[config.mk]
export PLATFORM = asap7
export DESIGN_NAME = multicycle_control
export DESIGN_NICKNAME = d
export VERILOG_FILES = /design/src/rtl/multicycle_control.sv
export SDC_FILE = /design/constraint.sdc
export NUM_CORES = 1
export LEC_CHECK = 0
export ABC_AREA = 1
export BUFFER_PORTS_ARGS = -buffer_cell BUFx2_ASAP7_75t_R
export CAP_MARGIN = 20
export CELL_PAD_IN_SITES_DETAIL_PLACEMENT = 0
export CELL_PAD_IN_SITES_GLOBAL_PLACEMENT = 1
export CORE_MARGIN = 2
export CORE_UTILIZATION = 25
export CORNER = TC
export CTS_BUF_LIST = BUFx4_ASAP7_75t_R BUFx8_ASAP7_75t_R BUFx16f_ASAP7_75t_R
export CTS_CLUSTER_SIZE = 12
export DETAILED_ROUTE_END_ITERATION = 6
export MAX_ROUTING_LAYER = M5
export PLACE_DENSITY = 0.63
export SETUP_SLACK_MARGIN = 30.0
export SYNTH_ARGS = -nofsm -noshare
export SYNTH_HDL_FRONTEND = slang
export SYNTH_SLANG_ARGS = --single-unit
[constraint.sdc]
# times in ps, capacitances in fF
create_clock -name clk -period 270 [get_ports clk]
set_input_delay 54 -clock clk [delete_from_list [all_inputs] [get_ports clk]]
set_output_delay 54 -clock clk [all_outputs]
set_load 5 [all_outputs]
[src/rtl/multicycle_control.sv]
// rtl/multicycle_control.sv - multi-cycle LEGv8 sequencer with run/idle, memory timeout trap and retire counter
module multicycle_control #(
    parameter int MEM_TIMEOUT = 15,
    parameter int CNT_W       = 16
) (
    input  logic             clk,
    input  logic             reset,
    input  logic             run,
    input  logic [10:0]      opcode,
    input  logic             zero,
    input  logic             mem_ready,
    output logic             ir_write,
    output logic             pc_write,
    output logic             branch,
    output logic             reg_to_loc,
    output logic             alu_src,
    output logic [1:0]       alu_op,
    output logic             mem_read,
    output logic             mem_write,
    output logic             mem_to_reg,
    output logic             reg_write,
    output logic             busy,
    output logic             error,
    output logic [2:0]       state,
    output logic [CNT_W-1:0] instr_count
);

    typedef enum logic [2:0] {
        S_IDLE   = 3'd0,
        S_FETCH  = 3'd1,
        S_DECODE = 3'd2,
        S_EXEC   = 3'd3,
        S_MEM    = 3'd4,
        S_WB     = 3'd5,
        S_ERROR  = 3'd6
    } state_t;

    typedef enum logic [2:0] {
        C_NONE,
        C_RTYPE,
        C_LDUR,
        C_STUR,
        C_CBZ,
        C_B,
        C_ILLEGAL
    } class_t;

    // Last MEM wait cycle allowed before the trap fires.
    localparam logic [7:0] TMO_LAST = 8'(MEM_TIMEOUT - 1);

    state_t      state_q, state_d;
    class_t      cls_q, dec_cls;
    logic [7:0]  wait_cnt;

    // Instruction class straight from the IR opcode field.
    always_comb begin
        dec_cls = C_ILLEGAL;
        if (opcode == 11'b10001011000 || opcode == 11'b11001011000 ||
            opcode == 11'b10001010000 || opcode == 11'b10101010000)
            dec_cls = C_RTYPE;
        else if (opcode == 11'b11111000010)
            dec_cls = C_LDUR;
        else if (opcode == 11'b11111000000)
            dec_cls = C_STUR;
        else if (opcode[10:3] == 8'b10110100)
            dec_cls = C_CBZ;
        else if (opcode[10:5] == 6'b000101)
            dec_cls = C_B;
    end

    // State, latched class, MEM wait counter and retire counter.
    always_ff @(posedge clk or posedge reset) begin
        if (reset) begin
            state_q     <= S_IDLE;
            cls_q       <= C_NONE;
            wait_cnt    <= '0;
            instr_count <= '0;
        end else begin
            state_q <= state_d;
            if (state_q == S_DECODE)
                cls_q <= dec_cls;
            if (state_d == S_MEM && state_q != S_MEM)
                wait_cnt <= '0;
            else if (state_q == S_MEM && !mem_ready)
                wait_cnt <= wait_cnt + 8'd1;
            // Every instruction retires on its single pc_write cycle.
            if (pc_write)
                instr_count <= instr_count + CNT_W'(1);
        end
    end

    // Next state and Moore outputs; DECODE uses the live decode since the class is latched at its end.
    always_comb begin
        state_d    = state_q;
        ir_write   = 1'b0;
        pc_write   = 1'b0;
        branch     = 1'b0;
        reg_to_loc = 1'b0;
        alu_src    = 1'b0;
        alu_op     = 2'b00;
        mem_read   = 1'b0;
        mem_write  = 1'b0;
        mem_to_reg = 1'b0;
        reg_write  = 1'b0;
        error      = 1'b0;
        unique case (state_q)
            S_IDLE: begin
                if (run)
                    state_d = S_FETCH;
            end
            S_FETCH: begin
                ir_write = 1'b1;
                state_d  = S_DECODE;
            end
            S_DECODE: begin
                if (dec_cls == C_B) begin
                    pc_write = 1'b1;
                    branch   = 1'b1;
                    state_d  = run ? S_FETCH : S_IDLE;
                end else if (dec_cls == C_ILLEGAL || dec_cls == C_NONE) begin
                    state_d = S_ERROR;
                end else begin
                    state_d = S_EXEC;
                end
            end
            S_EXEC: begin
                reg_to_loc = (cls_q == C_STUR) || (cls_q == C_CBZ);
                case (cls_q)
                    C_RTYPE: begin
                        alu_op  = 2'b10;
                        state_d = S_WB;
                    end
                    C_LDUR, C_STUR: begin
                        alu_src = 1'b1;
                        state_d = S_MEM;
                    end
                    C_CBZ: begin
                        alu_op   = 2'b01;
                        pc_write = 1'b1;
                        branch   = zero;
                        state_d  = run ? S_FETCH : S_IDLE;
                    end
                    default: state_d = S_ERROR;
                endcase
            end
            S_MEM: begin
                alu_src    = 1'b1;
                mem_read   = (cls_q == C_LDUR);
                mem_write  = (cls_q == C_STUR);
                reg_to_loc = (cls_q == C_STUR);
                if (cls_q != C_LDUR && cls_q != C_STUR) begin
                    state_d = S_ERROR;
                end else if (mem_ready) begin
                    if (cls_q == C_LDUR) begin
                        state_d = S_WB;
                    end else begin
                        pc_write = 1'b1;
                        state_d  = run ? S_FETCH : S_IDLE;
                    end
                end else if (wait_cnt == TMO_LAST) begin
                    state_d = S_ERROR;
                end
            end
            S_WB: begin
                reg_write  = 1'b1;
                mem_to_reg = (cls_q == C_LDUR);
                alu_op     = (cls_q == C_LDUR) ? 2'b00 : 2'b10;
                alu_src    = (cls_q == C_LDUR);
                pc_write   = 1'b1;
                state_d    = run ? S_FETCH : S_IDLE;
            end
            S_ERROR: begin
                error = 1'b1;
            end
            default: state_d = S_ERROR;
        endcase
    end

    assign busy  = (state_q != S_IDLE) && (state_q != S_ERROR);
    assign state = state_q;

endmodule

==> flow_metrics.env, run 1 <==
export IMPL_dr_wl_m4_microns=70
export IMPL_final_layout_size_suffix_gt1_frac=0.4682
export IMPL_use_m4=0.02029
export IMPL_status="finished with violations"
export IMPL_dieArea_sq_um=258.3
export IMPL_yosys_warnings=1
export IMPL_max_freq_ghz=3.155
export IMPL_power_density_nw_per_um2=21220
export IMPL_crit_cells=6
export IMPL_hpwl_microns=660.4
export IMPL_max_slew_worst_pin_slew_ps=98.37
export IMPL_startpoint_type="flop"
export IMPL_hold_violations=0
export IMPL_cts_max_level=2
export IMPL_r2r_slack_ps=-30
export IMPL_core_area_sq_um=142.4
export IMPL_period_share=1.174
export IMPL_grt_pass1_vias=2694
export IMPL_avgSynthCellArea_sq_um=0.1278
export IMPL_power_uw=1156
export IMPL_ios=48
export IMPL_syn_area_sq_um=36.44
export IMPL_path_buf_inv=3
export IMPL_cp_common_cell="BUFx3"
export IMPL_worst_r2r_endpoint="instr_count[8]$_DFFE_PP0P_"
export IMPL_grt_max_degree=31
export IMPL_power_internal_uw=625.2
export IMPL_cts_path_max_buffers=2
export IMPL_root_buffer="BUFx4"
export IMPL_drt_pass1_iterations=4
export IMPL_p_seq_frac=0.198
export IMPL_maxCapViolCount=0
export IMPL_finalNonFillerCells=528
export IMPL_use_m3=0.07838
export IMPL_clock_power_share=0.085
export IMPL_drc_errors=0
export IMPL_start_util=0.2558
export IMPL_endpoint_kind="output port"
export IMPL_critPathRequiredTime_ps=216
export IMPL_wl_m3_microns=413
export IMPL_busiest_layer="M3"
export IMPL_ys_async_sr_fraction=1.000
export IMPL_path_class="flop to output port"
export IMPL_p_comb_frac=0.717
export IMPL_setup_viol=29
export IMPL_r2r_start="state[1]$_DFF_PP0_"
export IMPL_synth_cell_type_count=38
export IMPL_fin_ws_ps=-46.93
export IMPL_die_w_microns=16.07
export IMPL_port_buffers=47
export IMPL_drt_iter0_markers=34
export IMPL_routedWlPerCell_microns=1.568
export IMPL_path_max_fanout=4
export IMPL_place_inst=471
export IMPL_crit_chain="BUFx3 -> NOR2x2 -> NAND2x2 -> BUFx3 -> AO21x1 -> BUFx3"
export IMPL_slew_viol_final=0
export IMPL_endpoint="alu_op[1]"
export IMPL_grt_overflow_total=0
export IMPL_violations="negative setup slack"
export IMPL_ir_drop_mv=3.790
export IMPL_syn2layout_area_growth_pct=49.58
export IMPL_max_slew_margin_rel=0.6926
export IMPL_power_leakage_uw=0.05189
export IMPL_numCtsBuffers=5
export IMPL_routed_via_density=5.229
export IMPL_finalWeightedCongestion=0.6269
export IMPL_worst_r2r_path_depth=11
export IMPL_grt_m2_usage=0.07723
export IMPL_wirelength_m2_microns=313
export IMPL_crit_family="buffers and inverters"
export IMPL_ys_seq_area_frac=0.3121
export IMPL_arrival_ps=263
export IMPL_grt_total_usage=0.04978
export IMPL_rsz0062_at_grt="true"
export IMPL_via_count=2761
export IMPL_fin_crit_ps=316.9
export IMPL_die_h_microns=16.07
export IMPL_synth_cells=285
export IMPL_rows=44
export IMPL_ys_seq_elements=30
export IMPL_ctsHoldBuffers=0
export IMPL_wirelength_microns=828
export IMPL_p_sw_frac=0.4593
export IMPL_grt_pass1_wl_mm=1.291
export IMPL_antenna_cells=0
export IMPL_p_sw_uw=531.1
export IMPL_slowest_delay_ps=73
export IMPL_crit_start="cls_q[1]$_DFFE_PP0P_"
export IMPL_slowest_stage="DFFASRHQNx1"
export IMPL_final_nets=455
export IMPL_finClkSkew_ps=4.323
export IMPL_clock_latency_ps=56
export IMPL_clock_sinks=30
export IMPL_cts_tree="done"
export IMPL_hold_path_class="primary input to asynchronous set/reset pin"
export IMPL_ys_flop_type="DFFASRHQNx1"
export IMPL_antenna_left=0
export IMPL_clk_pin_slew_ps=21
[how the worst min path moves through the flow]
stage | from | slack (ps) | end
6_report | reset | 32 | wait_cnt[6]$_DFFE_PP0P_
2_1_floorplan | instr_count[13]$_DFFE_PP0P_ | 56 | instr_count[13]$_DFFE_PP0P_
5_1_grt | reset | 34 | wait_cnt[5]$_DFFE_PP0P_
3_3_place_gp | instr_count[14]$_DFFE_PP0P_ | 58 | instr_count[14]$_DFFE_PP0P_
3_5_place_dp | instr_count[13]$_DFFE_PP0P_ | 59 | instr_count[13]$_DFFE_PP0P_
4_1_cts | reset | 34 | instr_count[11]$_DFFE_PP0P_
[power groups by stage]
stage	Clock [uW]	Combinational (uW)	Sequential, uW
after global placement	0	609	238
after CTS	101	755	228
after global routing	104	862	233
after floorplan	0	476	237
after detailed placement	0	611	238
final	97.7	830	229
[logic make-up (layout without fill, tap and decap cells)]
family / Yosys count / in the layout / share of synthesized area
other: 1 / 30 / 0.001200
xor gates and xnor gates: 8 / 8 / 0.03641
AOI/OAI and AO/OA: 51 / 51 / 0.1573
buffers and inverters: 58 / 183 / 0.09604
DFF: 30 / 30 / 0.3121
and+or+nand+nor: 137 / 138 / 0.3970
[cell type report]
class / count / area [sq um]
fill: 689 / 87.92
sequential: 30 / 11.37
multi-input combinational: 197 / 23.28
clock buffer: 6 / 0.6853
tie: 30 / 1.312
tap: 88 / 2.566
inverter: 54 / 2.872
timing repair buffer: 121 / 12.26
clock inverter: 2 / 0.1458
[layer usage]
layer  vias to the layer above  share of wire
M1                        1160              -
M2                        1486           0.38
M3                          85           0.50
M4                          30          0.085
M5                           0          0.037
M6                           0              0
M7                           -              0
[worst min-delay path, cell delays in order]
cell,delay [ps]
BUFx2,15
INVx1,7
BUFx3,45
[state kept, by name, indices dropped and copies added, names as in the netlist]
register	count
cls_q	3
instr_count	16
state	3
wait_cnt	8
[through the flow]
step | TNS, ps | setup WS [ps] | utilization | hold WS, ps | instance area [sq um]
6_report | -735.6 | -46.93 | 0.3827 | 31.94 | 54.50
3_3_place_gp | 0 | 0.8691 | 0.3232 | 57.99 | 46.03
5_1_grt | -1009 | -58.54 | 0.3827 | 34.17 | 54.50
2_1_floorplan | -13.09 | -5.472 | - | 56.05 | 38.35
4_1_cts | -388.9 | -46.02 | 0.3618 | 33.51 | 51.53
3_5_place_dp | -4.798 | -2.006 | 0.3232 | 58.71 | 46.03
[synthesized netlist by cell type (2+ instances only)]
cell type	count	area (sq um)
AND3x1	7	0.6124
DFFASRHQNx1	30	11.37
OA21x2	4	0.4082
XOR2x2	5	0.8019
INVx2	4	0.2333
AND4x1	4	0.4082
NAND2x1	36	3.149
NAND2x2	5	0.7290
BUFx12f	2	0.5249
OR3x1	5	0.4374
AND2x2	8	0.6998
INVx1	47	2.056
AOI21x1	18	2.100
NOR3x1	6	0.9623
OAI21x1	13	1.516
NAND3x1	6	0.9623
NOR2x1	44	3.849
XOR2x1	3	0.5249
NOR2x2	9	1.312
AO21x1	10	0.8748
AND3x4	2	0.4082
[layout by cell type (no fill, tap or decap), types with 2 or more instances in the layout]
master       netlist  final
OA21x2             4      4
AOI21x1           18     18
NOR2x1            44     36
INVx2              4     11
BUFx4              0      5
BUFx6f             1     32
OR3x1              5      4
NAND3x1            6      2
NAND3x2            1      5
AND3x1             7      6
OAI21x1           13     13
BUFx3              0     60
NOR2x2             9     18
AND2x4             1      2
NAND2x2            5     10
NAND2x1           36     31
AND2x2             8      7
TIEHIx1            1     30
DFFASRHQNx1       30     30
AO21x1            10      9
NOR3x2             1      2
BUFx2              0     27
AND4x1             4      4
AND3x4             2      3
XOR2x2             5      5
INVx1             47     39
INVx3              0      2
NOR3x1             6      5
XOR2x1             3      3
AO21x2             1      2
[what timing repair did]
| item | CTS | global route |
|---|---|---|
| cloned | 0 | 1 |
| pin swaps | 22 | 13 |
| hold endpoints to repair | 0 | 0 |
| setup buffers | 28 | 20 |
| resized for setup | 65 | 26 |
| setup endpoints to repair | 48 | 52 |
No activity file was read; power rests on OpenSTA's default activity.
==> run 2, diff against run 1 <==
--- a/config.mk
+++ b/config.mk
@@ -13,7 +13,6 @@
 export CORE_MARGIN = 2
 export CORE_UTILIZATION = 25
 export CORNER = TC
-export CTS_BUF_LIST = BUFx4_ASAP7_75t_R BUFx8_ASAP7_75t_R BUFx16f_ASAP7_75t_R
 export CTS_CLUSTER_SIZE = 12
 export DETAILED_ROUTE_END_ITERATION = 6
 export MAX_ROUTING_LAYER = M5
==> flow_metrics.env, run 2 (synthesis results as in run 1) <==
export IMPL_antenna_cells=0
export IMPL_root_buffer="BUFx4"
export IMPL_fin_ws_ps=-46.86
export IMPL_clock_latency_ps=56
export IMPL_arrival_ps=263
export IMPL_finalWeightedCongestion=0.6269
export IMPL_dieArea_sq_um=258.3
export IMPL_endpoint_kind="output port"
export IMPL_via_count=2757
export IMPL_critPathRequiredTime_ps=216
export IMPL_mostFrequentLayoutCells="BUFx3, INVx1, NOR2x1"
export IMPL_worst_r2r_endpoint="instr_count[8]$_DFFE_PP0P_"
export IMPL_maxCapViolCount=0
export IMPL_port_buffers=47
export IMPL_grt_max_degree=31
export IMPL_place_inst=471
export IMPL_setup_viol=29
export IMPL_final_area_sq_um=54.65
export IMPL_clock_sinks=30
export IMPL_multi_input_area_sq_um=23.28
export IMPL_hold_path_class="primary input to asynchronous set/reset pin"
export IMPL_period_share=1.174
export IMPL_final_nets=455
export IMPL_status="finished with violations"
export IMPL_drt_iter0_markers=49
export IMPL_regMostFlops="instr_count"
export IMPL_syn2layout_area_growth_pct=49.98
export IMPL_rsz0062_at_grt="true"
export IMPL_wirelength_microns=828
export IMPL_path_class="flop to output port"
export IMPL_max_freq_ghz=3.156
export IMPL_slew_viol_final=0
export IMPL_ios=48
export IMPL_startpoint_type="flop"
export IMPL_cts_max_level=2
export IMPL_die_h_microns=16.07
export IMPL_grt_pass1_vias=2692
export IMPL_hold_violations=0
export IMPL_power_density_nw_per_um2=21430
export IMPL_r2r_slack_ps=-30
export IMPL_start_util=0.2558
export IMPL_hpwl_microns=660.4
export IMPL_drc_errors=0
export IMPL_finalNonFillerCells=528
export IMPL_final_common_cell="BUFx3"
export IMPL_rows=44
export IMPL_grt_overflow_total=0
export IMPL_clk_pin_slew_ps=21
export IMPL_ir_drop_mv=3.797
export IMPL_fin_crit_ps=316.9
export IMPL_path_max_fanout=4
export IMPL_max_slew_worst_pin_slew_ps=97.82
export IMPL_routedWlPerCell_microns=1.568
export IMPL_post_dp_cell_area_sq_um=46.03
export IMPL_cts_tree="done"
export IMPL_drt_pass1_iterations=4
export IMPL_pre_cts_ws_ps=-2.006
export IMPL_max_slew_margin_rel=0.6943
export IMPL_routed_via_density=5.222
export IMPL_fillers=692
export IMPL_fin_tns_setup_ps=-735.1
export IMPL_top_regs="instr_count x16, wait_cnt x8"
export IMPL_power_leakage_uw=0.05215
export IMPL_antenna_left=0
export IMPL_numCtsBuffers=5
export IMPL_die_w_microns=16.07
export IMPL_final_layout_size_suffix_gt1_frac=0.4682
export IMPL_r2r_start="state[1]$_DFF_PP0_"
export IMPL_violations="negative setup slack"
export IMPL_regArea_sq_um=11.37
export IMPL_cts_path_max_buffers=2
export IMPL_grt_pass1_wl_mm=1.293
export IMPL_finClkSkew_ps=4.273
export IMPL_grt_total_usage=0.04975
export IMPL_worst_r2r_path_depth=11
export IMPL_core_area_sq_um=142.4
export IMPL_largest_register_ffs=16
export IMPL_power_uw=1171
==> run 2: how the worst max path moves through the flow <==
stage	start	end
3_5_place_dp	cls_q[1]$_DFFE_PP0P_	instr_count[4]$_DFFE_PP0P_
5_1_grt	cls_q[1]$_DFFE_PP0P_	alu_op[1]
6_report	cls_q[1]$_DFFE_PP0P_	alu_op[1]
2_1_floorplan	state[1]$_DFF_PP0_	instr_count[1]$_DFFE_PP0P_
4_1_cts	cls_q[1]$_DFFE_PP0P_	alu_op[1]
3_3_place_gp	cls_q[1]$_DFFE_PP0P_	instr_count[4]$_DFFE_PP0P_
==> run 2: area by class of cell <==
| class | count | area share |
|---|---|---|
| clock buffers | 7 | 0.01628 |
| clock inverters | 1 | 0.001601 |
| inverters | 54 | 0.05256 |
| multi-input cells | 197 | 0.4261 |
| flip-flops and latches | 30 | 0.2081 |
| well taps | 88 | 0.04696 |
| tie cells | 30 | 0.02401 |
| repair buffers | 121 | 0.2244 |
==> run 2: critical path, stage by stage, from the launching register on <==
cell and delay [ps]:
DFFASRHQNx1 73, BUFx3 32, NOR2x2 17, NAND2x2 14, BUFx3 23, AO21x1 23, BUFx3 25
==> run 2: timing repair <==
item,CTS,global route
gates cloned,0,1
hold buffers,0,0
endpoints found under the hold margin,0,0
gates resized for setup,65,26
setup buffers,28,20
pin swaps,22,13
setup endpoints to repair,48,52
==> run 2: metal layers <==
metal / global-route usage / vias up / wire (microns)
M1: - / 1160 / -
M2: 0.07737 / 1486 / 314
M3: 0.07850 / 81 / 414
M4: 0.01983 / 30 / 67
M5: 0.009927 / 0 / 31
M6: - / 0 / 0
M7: - / - / 0
==> run 2: per-stage QoR <==
stage          utilization  hold slack, ps
5_1_grt             0.3837           33.98
4_1_cts             0.3628           33.56
2_1_floorplan            -           56.05
3_5_place_dp        0.3232           58.71
3_3_place_gp        0.3232           57.99
6_report            0.3837           31.42
==> run 2: power breakdown <==
group          total [uW]  internal, uW  switching (uW)
clock                 112          62.9            49.5
combinational         830           390             440
sequential            229           187            42.4
total                1170           640             532
